==> config.mk <==
export PLATFORM = asap7
export DESIGN_NAME = id_exe_stage_flat
export DESIGN_NICKNAME = d
export VERILOG_FILES = /design/src/rtl/cpu_pipe_pkg.sv /design/src/rtl/id_exe_stage_if.sv /design/src/rtl/hazard_unit.sv /design/src/rtl/id_exe_stage.sv /design/src/flat_wrapper.sv
export SDC_FILE = /design/constraint.sdc
export NUM_CORES = 1
export LEC_CHECK = 0
export ABC_AREA = 1
export BUFFER_PORTS_ARGS = -buffer_cell BUFx4_ASAP7_75t_R
export CORE_MARGIN = 2
export CORE_UTILIZATION = 50
export CORNER = TC
export CTS_BUF_LIST = BUFx16f_ASAP7_75t_R
export DETAILED_ROUTE_END_ITERATION = 8
export PLACE_DENSITY = 0.79
export SETUP_SLACK_MARGIN = 20.0
export SYNTH_ARGS = -nofsm -noshare
export SYNTH_HDL_FRONTEND = slang
export SYNTH_SLANG_ARGS = --single-unit
==> constraint.sdc <==
# times in ps, capacitances in fF
create_clock -name clk -period 405 [get_ports clk]
set_input_delay 40.5 -clock clk [delete_from_list [all_inputs] [get_ports clk]]
set_output_delay 40.5 -clock clk [all_outputs]
set_load 1 [all_outputs]
==> src/rtl/cpu_pipe_pkg.sv <==
// Shared widths and the control bundle carried from decode into execute.
// An all-zero ctrl_t is a bubble.
package cpu_pipe_pkg;

  localparam int DEF_DATA_W = 32;
  localparam int DEF_RA_W   = 5;
  localparam int ALUC_W     = 4;

  typedef struct packed {
    logic              valid;
    logic              wreg;
    logic              m2reg;
    logic              wmem;
    logic              aluimm;
    logic [ALUC_W-1:0] aluc;
  } ctrl_t;

  localparam ctrl_t CTRL_BUBBLE = '0;

endpackage

==> src/rtl/id_exe_stage_if.sv <==
// Decode-side bundle, MEM/WB writeback sources and registered execute-side
// outputs of the ID/EXE stage. The master drives decode; the slave is the stage.
interface id_exe_stage_if #(
  parameter int DATA_W = cpu_pipe_pkg::DEF_DATA_W,
  parameter int RA_W   = cpu_pipe_pkg::DEF_RA_W,
  parameter int ALUC_W = cpu_pipe_pkg::ALUC_W,
  parameter int CNT_W  = 16
);
  logic              id_valid;
  logic              id_wreg;
  logic              id_m2reg;
  logic              id_wmem;
  logic              id_aluimm;
  logic [ALUC_W-1:0] id_aluc;
  logic [RA_W-1:0]   id_rs;
  logic [RA_W-1:0]   id_rt;
  logic              id_uses_rt;
  logic [RA_W-1:0]   id_dest;
  logic [DATA_W-1:0] id_qa;
  logic [DATA_W-1:0] id_qb;
  logic [DATA_W-1:0] id_imm;
  logic              flush;
  logic              ext_stall;
  logic              m_wreg;
  logic [RA_W-1:0]   m_dest;
  logic [DATA_W-1:0] m_res;
  logic              w_wreg;
  logic [RA_W-1:0]   w_dest;
  logic [DATA_W-1:0] w_data;

  logic              e_valid;
  logic              e_wreg;
  logic              e_m2reg;
  logic              e_wmem;
  logic              e_aluimm;
  logic [ALUC_W-1:0] e_aluc;
  logic [RA_W-1:0]   e_dest;
  logic [DATA_W-1:0] e_qa;
  logic [DATA_W-1:0] e_qb;
  logic [DATA_W-1:0] e_imm;
  logic              load_use_stall;
  logic [CNT_W-1:0]  bubble_cnt;

  modport master (
    output id_valid, id_wreg, id_m2reg, id_wmem, id_aluimm, id_aluc,
           id_rs, id_rt, id_uses_rt, id_dest, id_qa, id_qb, id_imm,
           flush, ext_stall, m_wreg, m_dest, m_res, w_wreg, w_dest, w_data,
    input  e_valid, e_wreg, e_m2reg, e_wmem, e_aluimm, e_aluc, e_dest,
           e_qa, e_qb, e_imm, load_use_stall, bubble_cnt
  );

  modport slave (
    input  id_valid, id_wreg, id_m2reg, id_wmem, id_aluimm, id_aluc,
           id_rs, id_rt, id_uses_rt, id_dest, id_qa, id_qb, id_imm,
           flush, ext_stall, m_wreg, m_dest, m_res, w_wreg, w_dest, w_data,
    output e_valid, e_wreg, e_m2reg, e_wmem, e_aluimm, e_aluc, e_dest,
           e_qa, e_qb, e_imm, load_use_stall, bubble_cnt
  );
endinterface

==> src/rtl/hazard_unit.sv <==
// Load-use comparator and MEM/WB operand forwarding selects, purely combinational.
module hazard_unit #(
  parameter int DATA_W = 32,
  parameter int RA_W   = 5
) (
  input  logic              e_valid_i,
  input  logic              e_wreg_i,
  input  logic              e_m2reg_i,
  input  logic [RA_W-1:0]   e_dest_i,
  input  logic              id_valid_i,
  input  logic [RA_W-1:0]   id_rs_i,
  input  logic [RA_W-1:0]   id_rt_i,
  input  logic              id_uses_rt_i,
  input  logic [DATA_W-1:0] id_qa_i,
  input  logic [DATA_W-1:0] id_qb_i,
  input  logic              m_wreg_i,
  input  logic [RA_W-1:0]   m_dest_i,
  input  logic [DATA_W-1:0] m_res_i,
  input  logic              w_wreg_i,
  input  logic [RA_W-1:0]   w_dest_i,
  input  logic [DATA_W-1:0] w_data_i,
  output logic              load_use_stall_o,
  output logic [DATA_W-1:0] fwd_qa_o,
  output logic [DATA_W-1:0] fwd_qb_o
);

  // MEM beats WB; r0 is hardwired zero so it never takes a forwarded value.
  function automatic logic [DATA_W-1:0] fwd_sel(
    input logic [RA_W-1:0]   src,
    input logic [DATA_W-1:0] rf,
    input logic              mw,
    input logic [RA_W-1:0]   md,
    input logic [DATA_W-1:0] mres,
    input logic              ww,
    input logic [RA_W-1:0]   wd,
    input logic [DATA_W-1:0] wdat
  );
    if (src == '0)              return rf;
    else if (mw && (md == src)) return mres;
    else if (ww && (wd == src)) return wdat;
    else                        return rf;
  endfunction

  logic rs_hit;
  logic rt_hit;

  assign rs_hit = (e_dest_i == id_rs_i);
  assign rt_hit = id_uses_rt_i && (e_dest_i == id_rt_i);

  assign load_use_stall_o = e_valid_i && e_wreg_i && e_m2reg_i && (e_dest_i != '0) &&
                            id_valid_i && (rs_hit || rt_hit);

  // qb is forwarded even when rt is not an ALU source: stores read it.
  assign fwd_qa_o = fwd_sel(id_rs_i, id_qa_i, m_wreg_i, m_dest_i, m_res_i,
                            w_wreg_i, w_dest_i, w_data_i);
  assign fwd_qb_o = fwd_sel(id_rt_i, id_qb_i, m_wreg_i, m_dest_i, m_res_i,
                            w_wreg_i, w_dest_i, w_data_i);

endmodule

==> src/rtl/id_exe_stage.sv <==
// ID/EXE pipeline register with valid tracking, stall, flush-to-bubble,
// load-use bubble insertion, MEM/WB forwarding at capture and a bubble counter.
module id_exe_stage
  import cpu_pipe_pkg::*;
#(
  parameter int DATA_W = DEF_DATA_W,
  parameter int RA_W   = DEF_RA_W,
  parameter int CNT_W  = 16
) (
  input  logic        clk,
  input  logic        rst,
  id_exe_stage_if.slave bus
);

  ctrl_t             ctrl_q, ctrl_d;
  logic [RA_W-1:0]   dest_q, dest_d;
  logic [DATA_W-1:0] qa_q, qa_d;
  logic [DATA_W-1:0] qb_q, qb_d;
  logic [DATA_W-1:0] imm_q, imm_d;
  logic [CNT_W-1:0]  cnt_q, cnt_d;

  logic              load_use;
  logic [DATA_W-1:0] fwd_qa;
  logic [DATA_W-1:0] fwd_qb;

  hazard_unit #(.DATA_W(DATA_W), .RA_W(RA_W)) u_hazard (
    .e_valid_i        (ctrl_q.valid),
    .e_wreg_i         (ctrl_q.wreg),
    .e_m2reg_i        (ctrl_q.m2reg),
    .e_dest_i         (dest_q),
    .id_valid_i       (bus.id_valid),
    .id_rs_i          (bus.id_rs),
    .id_rt_i          (bus.id_rt),
    .id_uses_rt_i     (bus.id_uses_rt),
    .id_qa_i          (bus.id_qa),
    .id_qb_i          (bus.id_qb),
    .m_wreg_i         (bus.m_wreg),
    .m_dest_i         (bus.m_dest),
    .m_res_i          (bus.m_res),
    .w_wreg_i         (bus.w_wreg),
    .w_dest_i         (bus.w_dest),
    .w_data_i         (bus.w_data),
    .load_use_stall_o (load_use),
    .fwd_qa_o         (fwd_qa),
    .fwd_qb_o         (fwd_qb)
  );

  // ext_stall freezes everything; flush and load-use share one bubble path.
  always_comb begin
    ctrl_d = ctrl_q;
    dest_d = dest_q;
    qa_d   = qa_q;
    qb_d   = qb_q;
    imm_d  = imm_q;
    cnt_d  = cnt_q;
    if (!bus.ext_stall) begin
      if (bus.flush || load_use) begin
        ctrl_d = CTRL_BUBBLE;
        dest_d = '0;
        qa_d   = '0;
        qb_d   = '0;
        imm_d  = '0;
        if (cnt_q != '1) cnt_d = cnt_q + 1'b1;
      end else begin
        ctrl_d.valid  = bus.id_valid;
        ctrl_d.wreg   = bus.id_wreg;
        ctrl_d.m2reg  = bus.id_m2reg;
        ctrl_d.wmem   = bus.id_wmem;
        ctrl_d.aluimm = bus.id_aluimm;
        ctrl_d.aluc   = bus.id_aluc;
        dest_d        = bus.id_dest;
        qa_d          = fwd_qa;
        qb_d          = fwd_qb;
        imm_d         = bus.id_imm;
      end
    end
  end

  always_ff @(posedge clk) begin
    if (rst) begin
      ctrl_q <= CTRL_BUBBLE;
      dest_q <= '0;
      qa_q   <= '0;
      qb_q   <= '0;
      imm_q  <= '0;
      cnt_q  <= '0;
    end else begin
      ctrl_q <= ctrl_d;
      dest_q <= dest_d;
      qa_q   <= qa_d;
      qb_q   <= qb_d;
      imm_q  <= imm_d;
      cnt_q  <= cnt_d;
    end
  end

  assign bus.e_valid        = ctrl_q.valid;
  assign bus.e_wreg         = ctrl_q.wreg;
  assign bus.e_m2reg        = ctrl_q.m2reg;
  assign bus.e_wmem         = ctrl_q.wmem;
  assign bus.e_aluimm       = ctrl_q.aluimm;
  assign bus.e_aluc         = ctrl_q.aluc;
  assign bus.e_dest         = dest_q;
  assign bus.e_qa           = qa_q;
  assign bus.e_qb           = qb_q;
  assign bus.e_imm          = imm_q;
  assign bus.load_use_stall = load_use;
  assign bus.bubble_cnt     = cnt_q;

endmodule

==> src/flat_wrapper.sv <==
// flat-port wrapper written by rule: the top's interface ports become plain ports
module id_exe_stage_flat import cpu_pipe_pkg::*;
#(
  parameter int DATA_W = DEF_DATA_W,
  parameter int RA_W   = DEF_RA_W,
  parameter int CNT_W  = 16
)
  (clk, rst, bus_id_valid, bus_id_wreg, bus_id_m2reg, bus_id_wmem, bus_id_aluimm, bus_id_aluc, bus_id_rs, bus_id_rt, bus_id_uses_rt, bus_id_dest, bus_id_qa, bus_id_qb, bus_id_imm, bus_flush, bus_ext_stall, bus_m_wreg, bus_m_dest, bus_m_res, bus_w_wreg, bus_w_dest, bus_w_data, bus_e_valid, bus_e_wreg, bus_e_m2reg, bus_e_wmem, bus_e_aluimm, bus_e_aluc, bus_e_dest, bus_e_qa, bus_e_qb, bus_e_imm, bus_load_use_stall, bus_bubble_cnt);
  id_exe_stage_if #(.DATA_W(DATA_W), .RA_W(RA_W), .ALUC_W((4)), .CNT_W(CNT_W)) bus_i ();
  input  logic clk;
  input  logic rst;
  input wire logic [$bits(bus_i.id_valid)-1:0] bus_id_valid;
  input wire logic [$bits(bus_i.id_wreg)-1:0] bus_id_wreg;
  input wire logic [$bits(bus_i.id_m2reg)-1:0] bus_id_m2reg;
  input wire logic [$bits(bus_i.id_wmem)-1:0] bus_id_wmem;
  input wire logic [$bits(bus_i.id_aluimm)-1:0] bus_id_aluimm;
  input wire logic [$bits(bus_i.id_aluc)-1:0] bus_id_aluc;
  input wire logic [$bits(bus_i.id_rs)-1:0] bus_id_rs;
  input wire logic [$bits(bus_i.id_rt)-1:0] bus_id_rt;
  input wire logic [$bits(bus_i.id_uses_rt)-1:0] bus_id_uses_rt;
  input wire logic [$bits(bus_i.id_dest)-1:0] bus_id_dest;
  input wire logic [$bits(bus_i.id_qa)-1:0] bus_id_qa;
  input wire logic [$bits(bus_i.id_qb)-1:0] bus_id_qb;
  input wire logic [$bits(bus_i.id_imm)-1:0] bus_id_imm;
  input wire logic [$bits(bus_i.flush)-1:0] bus_flush;
  input wire logic [$bits(bus_i.ext_stall)-1:0] bus_ext_stall;
  input wire logic [$bits(bus_i.m_wreg)-1:0] bus_m_wreg;
  input wire logic [$bits(bus_i.m_dest)-1:0] bus_m_dest;
  input wire logic [$bits(bus_i.m_res)-1:0] bus_m_res;
  input wire logic [$bits(bus_i.w_wreg)-1:0] bus_w_wreg;
  input wire logic [$bits(bus_i.w_dest)-1:0] bus_w_dest;
  input wire logic [$bits(bus_i.w_data)-1:0] bus_w_data;
  output wire logic [$bits(bus_i.e_valid)-1:0] bus_e_valid;
  output wire logic [$bits(bus_i.e_wreg)-1:0] bus_e_wreg;
  output wire logic [$bits(bus_i.e_m2reg)-1:0] bus_e_m2reg;
  output wire logic [$bits(bus_i.e_wmem)-1:0] bus_e_wmem;
  output wire logic [$bits(bus_i.e_aluimm)-1:0] bus_e_aluimm;
  output wire logic [$bits(bus_i.e_aluc)-1:0] bus_e_aluc;
  output wire logic [$bits(bus_i.e_dest)-1:0] bus_e_dest;
  output wire logic [$bits(bus_i.e_qa)-1:0] bus_e_qa;
  output wire logic [$bits(bus_i.e_qb)-1:0] bus_e_qb;
  output wire logic [$bits(bus_i.e_imm)-1:0] bus_e_imm;
  output wire logic [$bits(bus_i.load_use_stall)-1:0] bus_load_use_stall;
  output wire logic [$bits(bus_i.bubble_cnt)-1:0] bus_bubble_cnt;
  assign bus_i.id_valid = bus_id_valid;
  assign bus_i.id_wreg = bus_id_wreg;
  assign bus_i.id_m2reg = bus_id_m2reg;
  assign bus_i.id_wmem = bus_id_wmem;
  assign bus_i.id_aluimm = bus_id_aluimm;
  assign bus_i.id_aluc = bus_id_aluc;
  assign bus_i.id_rs = bus_id_rs;
  assign bus_i.id_rt = bus_id_rt;
  assign bus_i.id_uses_rt = bus_id_uses_rt;
  assign bus_i.id_dest = bus_id_dest;
  assign bus_i.id_qa = bus_id_qa;
  assign bus_i.id_qb = bus_id_qb;
  assign bus_i.id_imm = bus_id_imm;
  assign bus_i.flush = bus_flush;
  assign bus_i.ext_stall = bus_ext_stall;
  assign bus_i.m_wreg = bus_m_wreg;
  assign bus_i.m_dest = bus_m_dest;
  assign bus_i.m_res = bus_m_res;
  assign bus_i.w_wreg = bus_w_wreg;
  assign bus_i.w_dest = bus_w_dest;
  assign bus_i.w_data = bus_w_data;
  assign bus_e_valid = bus_i.e_valid;
  assign bus_e_wreg = bus_i.e_wreg;
  assign bus_e_m2reg = bus_i.e_m2reg;
  assign bus_e_wmem = bus_i.e_wmem;
  assign bus_e_aluimm = bus_i.e_aluimm;
  assign bus_e_aluc = bus_i.e_aluc;
  assign bus_e_dest = bus_i.e_dest;
  assign bus_e_qa = bus_i.e_qa;
  assign bus_e_qb = bus_i.e_qb;
  assign bus_e_imm = bus_i.e_imm;
  assign bus_load_use_stall = bus_i.load_use_stall;
  assign bus_bubble_cnt = bus_i.bubble_cnt;
  id_exe_stage #(.DATA_W(DATA_W), .RA_W(RA_W), .CNT_W(CNT_W)) u_core (.clk(clk), .rst(rst), .bus(bus_i));
endmodule
## Word level (Yosys, flattened, before mapping)

Index checks and enable logic that the tools add are counted.

- Output and inout port bits: 127
- Bits of input ports: 201
- Register bits: 126

- Muxes and demuxes: 11
- Add/sub/neg operators: 1
- Eq/ne operators: 7
- Reductions and logical operators: 16
- Bitwise logic cells: 1

Operators by type and width:

| operator | count |
|---|---|
| $mux W32 | 9 |
| $eq A5 B5 Y1 | 6 |
| $add A16 B1 Y16 const B | 1 |
| $ne A16 B16 Y1 const B | 1 |
| $logic_and A1 B1 Y1 | 10 |
| $logic_not A5 Y1 | 2 |
| $mux W9 | 1 |
| $mux W5 | 1 |
| $reduce_bool A5 Y1 | 1 |
| $reduce_and A3 Y1 | 1 |
| $logic_or A1 B1 Y1 | 2 |
| $not A1 Y1 | 1 |

## Logic depth before layout (Yosys ltp)

Gate-level depths: netlist of run 1.

- Word-level depth: 7
- Mapped depth: 11
- Depth with buffers taken out: 9

## Hierarchy

From an unflattened synthesis of run 1, not the netlist that was laid out.

- Cell total of the unflattened synthesis: 1,158
- Area, all modules: 135.769 sq um

By module, submodules not included:

| module | instances | area an instance (sq um) | cells each |
|---|---|---|---|
| id_exe_stage | 1 | 81.094 | 628 |
| hazard_unit | 1 | 54.675 | 530 |

## Worst setup path before layout of run 1

No wires, ideal clock.

- Path kind: register -> register
- From: register u_core.cnt_q[0] (netlist: u_core.bus.bubble_cnt[0])
- To: register u_core.cnt_q[11] (netlist: u_core.bus.bubble_cnt[11])
- Library setup time: 21.3 ps
- Data arrival time: 286.4 ps
- Required time: 383.7 ps
- Stages on the path, launching flop included: 10
- Slack: 97.4 ps
- Cells stage by stage: DFFHQNx1 > NOR2x1 > AND2x2 > NAND2x1 > NOR2x1 > NAND2x1 > NOR2x1 > XOR2x2 > NAND2x1 > AOI21x1

- Longest elaborated chain between the ends: 2
- Elaborated cells on any way between the ends: 3
- Classes of those cells: 1 x add/sub; 1 x eq/ne; 1 x reduce/logical

RTL lines:

| element | line | RTL |
|---|---|---|
| from (decl) | id_exe_stage.sv:20 | `logic [CNT_W-1:0] cnt_q, cnt_d;` |
| from (signal assigned) | id_exe_stage.sv:93 | `cnt_q <= cnt_d;` |
| branches (longest 2 deep; another with $add A16 B1 Y16) | - |  |

Parallel ways; which one is timed is not known.
A chain may end at the register's enable or synchronous reset.

## Final worst setup path of run 1

- From: register u_core.dest_q[3] (netlist: u_core.bus.e_dest[3])
- To: register u_core.qb_q[17] (netlist: u_core.bus.e_qb[17])

- Longest elaborated chain between the ends: 6
- Elaborated cells on any way between the ends: 10
- Classes of those cells: 2 x eq/ne; 1 x mux; 7 x reduce/logical

RTL lines:

| element | line | RTL |
|---|---|---|
| from (decl) | id_exe_stage.sv:16 | `logic [RA_W-1:0] dest_q, dest_d;` |
| from (signal assigned) | id_exe_stage.sv:89 | `dest_q <= dest_d;` |
| $eq A5 B5 Y1 or $reduce_bool A5 Y1 (tied branches) | hazard_unit.sv:48, hazard_unit.sv:50 |  |
| $logic_and A1 B1 Y1 (on tied branches) | hazard_unit.sv:48, hazard_unit.sv:50 |  |
| $logic_or A1 B1 Y1 or $logic_and A1 B1 Y1 (tied branches) | hazard_unit.sv:51, hazard_unit.sv:50 |  |
| $logic_and A1 B1 Y1 * | hazard_unit.sv:51 | `id_valid_i && (rs_hit \|\| rt_hit);` |
| $logic_or A1 B1 Y1 * | id_exe_stage.sv:57 | `if (bus.flush \|\| load_use) begin` |
| $mux W32 * | id_exe_stage.sv:57 |  |
| to (signal assigned) | id_exe_stage.sv:91 | `qb_q <= qb_d;` |
| to (decl) | id_exe_stage.sv:18 | `logic [DATA_W-1:0] qb_q, qb_d;` |

Every way passes the cells marked *; elsewhere a longest branch is shown, timed or not.

==> metrics.txt, run 1 <==
max-slew violations=0; Clock Latency Late Sink=60 ps; hold crit path type=in2reg; Avg Inst Size Synth=0.1126 um^2; Ys Warns=1; PostCTS Resize Cnt=0; PwrDens=6726 nW/um^2; compound-cell area share of the yosys netlist=28.72%; wire length on M2=1.258 mm; CTS Hold Buffers Added=0; static leakage=174.7 nW; worst r2r dst=u_core.bus.e_qb[17]; xor/xnor share of the synthesized area=4.975%; Setup Fix Bufs, Post-CTS=0; CP max-delay cell=DFFHQNx1; sequential fraction of the synthesis area=27.67%; Starting DRT DRC Count=194; simple-gate share of the synthesized area=27.42%; CP arrival=387 ps; adder-cell share of the synthesized area=0%; reg2reg setup slack=66 ps; #FFs+latches synth=126; fraction of layout cells with a size suffix above 1=33.15%; largest family of logic cells by synthesized area=compound AO/OA/AOI/OAI gates; Hold Crit Start=bus_id_aluc[2]; Hold WS=11.22 ps; H-tree Lvls=4; cts bufs inserted=17; nets=1667; PortBufs=327; CTS clk-pin slew, worst paths=14 ps; number of core rows=59; Reg2Reg Depth=8; routed wl M3=1.492 mm; Worst Clk Skew=7.226 ps; Mapped Area=132.8 um^2; Reg2Reg Launch Point=u_core.bus.e_dest[3]; number of vias per cell=6.602; n_diodes=0; vias in the first global route=9958; CP Launch Type=register; Tightest Pin Transition=238.1 ps; Max-Cap Viols=0; Netlist cell types=23; DR vias=10540; Worst Hold Path EP=u_core.bus.e_aluc[2]; crit path kind=reg2reg; fmax=2946 MHz; sum of negative setup slack=0 ps; status=complete, no violations; worst path cell trace=XNOR2x2 > NOR2x1 > NAND3x1 > AOI21x1 > NOR3x1 > BUFx6f > NAND2x1 > AOI21x1; die span in x=20.30 um; wire length per cell=2.253 um; Clock Path Buffers=2; largest net degree at the start of global routing=68; first-pass GRT wire length=5.449 mm; CP delay by family, top=simple AND/OR/NAND/NOR gates; Congestion Overflow GR=0; count of endpoints failing setup in the final report=0; cell mode on critical path=AOI21x1; post-route ant nets=0; CTS tree=done; I/O Pins=328; M4 WL post-DR=533 um; Critical Path Fanout Max=54; Worst Path Buf+Inv=1; RSZ-0062 raised after global routing=no; Core ar.=258.1 um^2; Worst VDD drop=0.004659 V; clk sinks=126; Initial Util=51.45%; synth-to-layout area growth=30.75%; crit share post-route=83.82%; min cycle time layout=339.5 ps; DP Wirelength=2.801 mm; Data required, critical path=453 ps; routed wire length=3.595 mm; root buf cell=BUFx16f; GRT Total Usage=10.41%; RePlAce Congestion=0.5541; syn nets=1380; Mapped Cells=1179; DIE AREA=411.9 um^2; Chip Height=20.30 um; post-route DRC violation count=0; crit-path max cell delay=66 ps; Final Hold Fails=0; Hold Crit Depth=3; total power=0.001168 W; Worst Setup End Kind=register; TritonRoute pass-1 iters=4; max_slew headroom=25.59%
-- worst max path at each step --
stage	startpoint	to	slack (ps)	depth (start not counted)
2_1_floorplan	u_core.bus.bubble_cnt[0]	u_core.bus.bubble_cnt[11]	97	9
3_3_place_gp	bus_id_rs[0]	u_core.bus.e_qa[7]	83	9
3_5_place_dp	bus_id_rs[4]	u_core.bus.e_qa[10]	79	9
4_1_cts	u_core.bus.e_dest[1]	u_core.bus.e_qa[17]	76	8
5_1_grt	u_core.bus.e_dest[3]	u_core.bus.e_qb[15]	49	8
6_report	u_core.bus.e_dest[3]	u_core.bus.e_qb[17]	66	8
-- cell families (layout without fill, tap and decap cells) --
| group | count (synthesis) | count (layout) |
|---|---|---|
| buffers and inverters | 278 | 577 |
| and+or+nand+nor | 403 | 403 |
| xor gates and xnor gates | 41 | 41 |
| DFF | 126 | 126 |
| AOI/OAI and AO/OA | 331 | 331 |
-- metrics by stage --
| stage | instance area [um^2] | std cells | utilization, % | setup slack, ps |
|---|---|---|---|---|
| global placement | 165.9 | 1565 | 64.28 | 83.38 |
| floorplan | 132.8 | 1179 | - | 97.36 |
| detailed placement | 165.9 | 1565 | 64.28 | 78.77 |
| global route | 173.6 | 1596 | 67.27 | 48.70 |
| finish | 173.6 | 1596 | 67.27 | 65.51 |
| CTS | 173.6 | 1596 | 67.27 | 76.03 |
-- layout by cell type (no fill, tap or decap) --
cell type     Yosys  layout
AND2x2           33      33
AND3x1            6       6
AND4x1            4       4
AOI21x1         193     193
BUFx10            0       3
BUFx16f           0      19
BUFx3            21       9
BUFx4             0     326
BUFx5             0       1
BUFx6f            1       6
CKINVDCx5p33      0       1
CKINVDCx6p67      0       1
DFFHQNx1        126     126
INVx1           194     194
INVx2             7       8
INVx3             0       3
INVx5             0       2
INVx6             0       4
NAND2x1         248     248
NAND3x1          10      10
NOR2x1           92      92
NOR2x2            1       1
NOR3x1            4       4
OA21x2           33      33
OAI21x1         105     105
OR2x2             1       1
OR3x1             3       3
OR4x1             1       1
XNOR2x1           2       2
XNOR2x2          17      17
XOR2x2           22      22
-- area by class of cell --
class	instances	area [um^2]
Multi-Input combinational cell	775	81.14
Fill cell	1476	84.48
Clock inverter	12	1.618
Clock buffer	19	6.094
Tap cell	118	3.441
Sequential cell	126	36.74
Timing Repair Buffer	345	35.66
Inverter	201	8.894
-- worst register-to-register path: cells and delay by family, from the launching register on --
kind / cells / stage delay (ps)
compound gates: 2 / 39
xor+xnor: 1 / 44
buf+inv: 1 / 43
flops: 1 / 66
simple gates: 4 / 135
-- cells in the mapped netlist --
cell	n	area share, %
NAND2x1	248	16
INVx1	194	6.4
AOI21x1	193	17
DFFHQNx1	126	28
OAI21x1	105	9.2
NOR2x1	92	6.1
BUFx2	55	3.0
AND2x2	33	2.2
OA21x2	33	2.5
XOR2x2	22	2.7
BUFx3	21	1.4
XNOR2x2	17	2.1
NAND3x1	10	1.2
INVx2	7	0.31
AND3x1	6	0.40
AND4x1	4	0.31
NOR3x1	4	0.48
OR3x1	3	0.20
XNOR2x1	2	0.26
BUFx6f	1	0.11
NOR2x2	1	0.11
OR2x2	1	0.066
OR4x1	1	0.077
-- power by group --
group	switching, W	internal (W)	total [W]
Sequential	0.00000472	0.000389	0.000394
Combinational	0.000117	0.000115	0.000232
Clock	0.000205	0.000337	0.000542
Total	0.000326	0.000841	0.00117
-- sequential cells by signal, indices dropped and copies added (netlist names) --
name	cells
u_core.bus.bubble_cnt	16
u_core.bus.e_aluc	4
u_core.bus.e_aluimm	1
u_core.bus.e_dest	5
u_core.bus.e_imm	32
u_core.bus.e_m2reg	1
u_core.bus.e_qa	32
u_core.bus.e_qb	32
u_core.bus.e_valid	1
u_core.bus.e_wmem	1
u_core.bus.e_wreg	1
-- layer usage --
metal	GRT usage (%)	up-vias	share of wire, %
M6	0	0	0
M2	21.73	5413	35
M1	-	4204	-
M3	18.32	698	42
M4	6.433	219	15
M7	0	-	0
M5	5.144	2	8.6
Note: power is estimated with default switching activity, not from simulation.
==> inputs of run 2 (changes only) <==
Settings changed: CORE_UTILIZATION 50 to 48.
Clock period 405 ps to 290 ps, I/O delays scaled along.
==> metrics.txt, run 2 (synthesis results as in run 1) <==
GRT Total Usage=10.63% (+0.22 points); Starting DRT DRC Count=156 (-20%); Final Util=69.06% (+1.8 points); Worst Clk Skew=8.035 ps (+0.8093 ps); DIE AREA=425.6 um^2 (+3.3%); CTS clk-pin slew, worst paths=15 ps (+2 ps); synth-to-layout area growth=42.02%; post-route DRC violation count=0 (unchanged); number of core rows=61 (+3.4%); crit path kind=reg2reg; Worst Setup End Kind=register; PwrDens=9205 nW/um^2 (+37%); commonest non-fill, non-tap cells in the layout=BUFx4 (325), NAND2x1 (196), INVx1 (194), AOI21x1 (193), DFFHQNx1 (126); Setup WS post-layout=-4.333 ps (-69.84 ps); n_diodes=0 (unchanged); first-pass GRT wire length=5.774 mm (+6.0%); H-tree Lvls=4 (unchanged); DP Wirelength=2.940 mm (+5.0%); Critical Path Fanout Max=5 (-91%); root buf cell=BUFx16f; DR vias=10930 (+3.7%); CTS tree=done; Worst VDD drop=0.006323 V (+36%); wire length on M2=1.306 mm (+3.8%); switching share of power=27.02% (-0.93 points); Max-Cap Viols=0 (unchanged); failing checks=negative setup slack; clk sinks=126 (unchanged); Clk pwr share=47.1% (+0.7 points); switching pwr=0.0004689 W (+44%); Congestion Overflow GR=0 (unchanged); min cycle time layout=294.3 ps (-45.16 ps); max_slew headroom=43.98% (+18 points); CP arrival=336 ps (-51 ps); M4 WL post-DR=456 um (-14%); crit share post-route=101.5% (+18 points); combinational group share of total power=21.3% (+1.4 points); post-route ant nets=0 (unchanged); vias in the first global route=10670 (+7.2%); routed wl M3=1.685 mm (+13%); number of vias per cell=6.438 (-2.5%); Initial Util=48.62% (-2.8 points); status=finished, violations left; reg2reg setup slack=-4 ps (-70 ps); RSZ-0062 raised after global routing=yes; Clock Path Buffers=2 (unchanged); die span in x=20.63 um (+1.7%); hold crit path type=in2reg; Internal=0.001267 W (+51%); PortBufs=327 (unchanged); Clock Latency Late Sink=62 ps (+2 ps); count of endpoints failing setup in the final report=22 (+22); Chip Height=20.63 um (+1.7%); nets=1763 (+5.8%); I/O Pins=328 (unchanged); max-slew violations=0 (unchanged); Reg power frac=31.6% (-2.1 points); Core ar.=273.0 um^2 (+5.8%); largest net degree at the start of global routing=65 (-4.4%); most common cell after layout, fill and taps aside=BUFx4; routed wire length=3.771 mm (+4.9%); Tightest Pin Transition=179.3 ps (-58.84 ps); CP Launch Type=register; Final Hold Fails=0 (unchanged); Data required, critical path=332 ps (-121 ps); TritonRoute pass-1 iters=4 (unchanged); static leakage=198.6 nW (+14%); fraction of layout cells with a size suffix above 1=40.70% (+7.5 points); RePlAce Congestion=0.5527 (-0.25%); cts bufs inserted=17 (unchanged); wire length per cell=2.222 um (-1.3%); Hold WS=10.70 ps (-0.5159 ps); fmax=3398 MHz (+15%)
run 2: cell count changes in the layout (fill, tap and decap cells not counted), sizes merged:
cell and delta:
INV -2, BUF +99
run 2: what timing repair did:
item                       4_1_cts  5_1_grt
pin swaps                       30       19
hold buffers                    46        0
hold endpoints to repair        46        0
cloned                           2        2
setup buffers                    7        3
resized for setup               54       23
setup endpoints to repair       92      123
run 2: worst max-delay path, cell delays in order (launching register included):
cell,delay [ps]
DFFHQNx1,63
XNOR2x2,36
NOR2x1,13
NAND3x1,18
AOI21x1,20
BUFx3,26
BUFx6f,17
OAI21x1,24
BUFx6f,31
NAND2x2,11
AOI21x1,12
run 2: final timing paths:
path,from,end,cells after the start
max,u_core.bus.e_dest[4],u_core.bus.bubble_cnt[11],10
min,rst,u_core.bus.e_imm[14],2
max reg2reg,u_core.bus.e_dest[4],u_core.bus.bubble_cnt[11],10
min reg2reg,u_core.bus.e_imm[17],u_core.bus.e_imm[17],3
run 2: area by class of cell:
type	count	area (um^2)
Inverter	201	8.908
Timing Repair Buffer	441	46.61
Sequential cell	126	36.74
Clock buffer	22	7.057
Multi-Input combinational cell	775	84.29
Fill cell	1371	84.49
Clock inverter	10	1.385
Tap cell	122	3.558
run 2: metrics by stage:
step,std cells,total power [W],cell area (um^2),setup WS [ps],setup TNS [ps]
global placement,1605,0.0008978,171.0,8.324,0
floorplan,1179,0.0007640,133.9,3.803,0
global route,1697,0.001776,188.5,-11.40,-501.3
CTS,1692,0.001736,186.8,-4.729,-37.69
detailed placement,1605,0.0009002,171.0,3.344,0
finish,1697,0.001736,188.5,-4.333,-34.70
run 2: power groups by stage:
stage | Combinational (W) | Clock [W] | Sequential [W]
3_5_place_dp | 0.000338 | 0 | 0.000563
4_1_cts | 0.000365 | 0.000822 | 0.000550
2_1_floorplan | 0.000202 | 0 | 0.000562
6_report | 0.000369 | 0.000817 | 0.000549
3_3_place_gp | 0.000335 | 0 | 0.000562
5_1_grt | 0.000386 | 0.000840 | 0.000550
run 2: per-layer routing:
| layer | vias up | share of wire [%] | track usage (%) |
|---|---|---|---|
| M7 | - | 0 | 0 |
| M6 | 0 | 0 | 0 |
| M5 | 4 | 8.6 | 5.629 |
| M4 | 236 | 12 | 5.843 |
| M3 | 645 | 45 | 19.79 |
| M2 | 5644 | 35 | 21.27 |
| M1 | 4397 | - | - |
==> inputs of run 3 (changes only) <==
Settings changed: CELL_PAD_IN_SITES_DETAIL_PLACEMENT from default to 0, CELL_PAD_IN_SITES_GLOBAL_PLACEMENT from default to 1, CORE_UTILIZATION 48 to 36, PLACE_DENSITY 0.79 to default, PLACE_DENSITY_LB_ADDON from default to 0.1.
==> metrics.txt, run 3 (synthesis results as in run 1) <==
status=finished, violations left; failing checks=negative setup slack; CP max-delay cell=DFFHQNx1; DIE AREA=538.4 um^2 (+26%); die span in x=23.20 um (+12%); min cycle time layout=290.8 ps (-3.524 ps); Hold WS=5.361 ps (-5.338 ps); Reg2Reg Depth=9 (-1); hold crit path type=in2reg; PortBufs=327 (unchanged); n_diodes=0 (unchanged); number of core rows=70 (+15%); Clock Path Buffers=2 (unchanged); largest net degree at the start of global routing=62 (-4.6%); Worst VDD drop=0.005174 V (-18%); post-route DRC violation count=0 (unchanged); GRT Total Usage=9.030% (-1.6 points); root buf cell=BUFx16f; nets=1762 (-0.057%); GRT busiest layer=M2; crit share post-route=100.3% (-1.2 points); M2 Use GR=19.66% (-1.6 points); first-pass GRT wire length=6.005 mm (+4.0%); clk sinks=126 (unchanged); cell mode on critical path=AOI21x1; Max-Cap Viols=0 (unchanged); CP arrival=332 ps (-4 ps); Chip Height=23.20 um (+12%); CTS tree=done; PwrDens=8896 nW/um^2 (-3.4%); Starting DRT DRC Count=156 (unchanged); CP Launch Type=register; fraction of layout cells with a size suffix above 1=39.45% (-1.2 points); Worst Clk Skew=6.292 ps (-1.743 ps); RePlAce Congestion=0.5580 (+0.96%); number of vias per cell=6.273 (-2.6%); Tightest Pin Transition=242.4 ps (+63.14 ps); synth-to-layout area growth=40.06%; count of endpoints failing setup in the final report=7 (-68%); Initial Util=36.75% (-12 points); crit-path max cell delay=64 ps (about the same); RSZ-0062 raised after global routing=yes; static leakage=194.0 nW (-2.3%); Worst Setup End Kind=register; Setup WS post-layout=-0.8086 ps (+3.524 ps); wire length per cell=2.337 um (+5.2%); crit path kind=reg2reg; grt M3 use=15.88% (-3.9 points); Clock Latency Late Sink=62 ps (about the same); fmax=3439 MHz (+1.2%); max-slew violations=0 (unchanged); Critical Path Fanout Max=12 (+7); TritonRoute pass-1 iters=4 (unchanged); routed wire length=4.005 mm (+6.2%); Core ar.=361.3 um^2 (+32%); Congestion Overflow GR=0 (unchanged); Final Hold Fails=0 (unchanged); Hold Crit Depth=2 (unchanged); CTS clk-pin slew, worst paths=12 ps (-3 ps); commonest non-fill, non-tap cells in the layout=BUFx4 (326), NAND2x1 (213), INVx1 (196), AOI21x1 (193), DFFHQNx1 (126); sum of negative setup slack=-1.963 ps (+32.73 ps); post-route ant nets=0 (unchanged); Data required, critical path=331 ps (about the same); M4 global-route usage=5.113% (-0.73 points); WP depth=9 (-1); DR vias=10750 (-1.6%); Worst Path Buf+Inv=2 (-1); max_slew headroom=24.25% (-20 points); worst path cell trace=XNOR2x2 > NOR2x1 > NAND3x1 > AOI21x1 > NOR3x1 > BUFx6f > BUFx12f > OAI21x1 > AOI21x1; H-tree Lvls=4 (unchanged); most common cell after layout, fill and taps aside=BUFx4; cts bufs inserted=17 (unchanged); DP Wirelength=3.205 mm (+9.0%); CP delay by family, top=flip-flops; vias in the first global route=10380 (-2.7%); I/O Pins=328 (unchanged)
-- run 3: stage by stage --
| stage | utilization [%] | power [W] | worst slack [ps] | cell area, um^2 | std cells |
|---|---|---|---|---|---|
| 5_1_grt | 51.47 | 0.001705 | -13.76 | 186.0 | 1714 |
| 2_1_floorplan | - | 0.0007640 | 3.803 | 133.9 | 1179 |
| 4_1_cts | 51.35 | 0.001668 | -3.523 | 185.5 | 1711 |
| 6_report | 51.47 | 0.001654 | -0.8086 | 186.0 | 1714 |
| 3_3_place_gp | 47.49 | 0.0009036 | -1.467 | 171.6 | 1629 |
| 3_5_place_dp | 47.49 | 0.0009045 | -1.141 | 171.6 | 1629 |
-- run 3: layer usage --
layer | wire [um] | vias to the layer above
M1 | - | 4394
M2 | 1592 | 5597
M3 | 1681 | 552
M4 | 443 | 205
M5 | 287 | 4
M6 | 0 | 0
M7 | 0 | -
-- run 3: cell type report --
class / count / area, um^2
multi-input cells: 775 / 83.30
repair buffers: 440 / 45.75
inverters: 201 / 8.894
clock buffers: 20 / 6.415
well taps: 140 / 4.082
fillers: 2057 / 175.3
flip-flops and latches: 126 / 36.74
clock inverters: 12 / 0.7727
-- run 3: power breakdown --
group,leakage [nW],switching [W],internal (W),total [W]
clock,11.0,0.000260,0.000481,0.000741
combinational,155,0.000178,0.000185,0.000363
sequential,28.0,0.00000610,0.000544,0.000550
-- run 3: worst paths after layout --
check	to	from	slack, ps
max	u_core.bus.e_qa[11]	u_core.bus.e_dest[1]	-0.8
min	u_core.bus.e_imm[27]	rst	5
max reg2reg	u_core.bus.e_qa[11]	u_core.bus.e_dest[1]	-0.8
min reg2reg	u_core.bus.e_imm[13]	u_core.bus.e_imm[13]	66
-- run 3: what timing repair did --
action / 4_1_cts / 5_1_grt
hold endpoints to repair: 46 / 0
gates resized for setup: 49 / 4
setup buffers: 3 / 2
setup endpoints to repair: 122 / 127
cloned: 1 / 1
hold buffers: 46 / 0
pin swaps: 22 / 10
-- run 3: worst register-to-register path, stage by stage (launching register included) --
cell and delay (ps):
DFFHQNx1 64, XNOR2x2 37, NOR2x1 13, NAND3x1 18
AOI21x1 22, NOR3x1 24, BUFx6f 30, BUFx12f 33
OAI21x1 18, AOI21x1 13
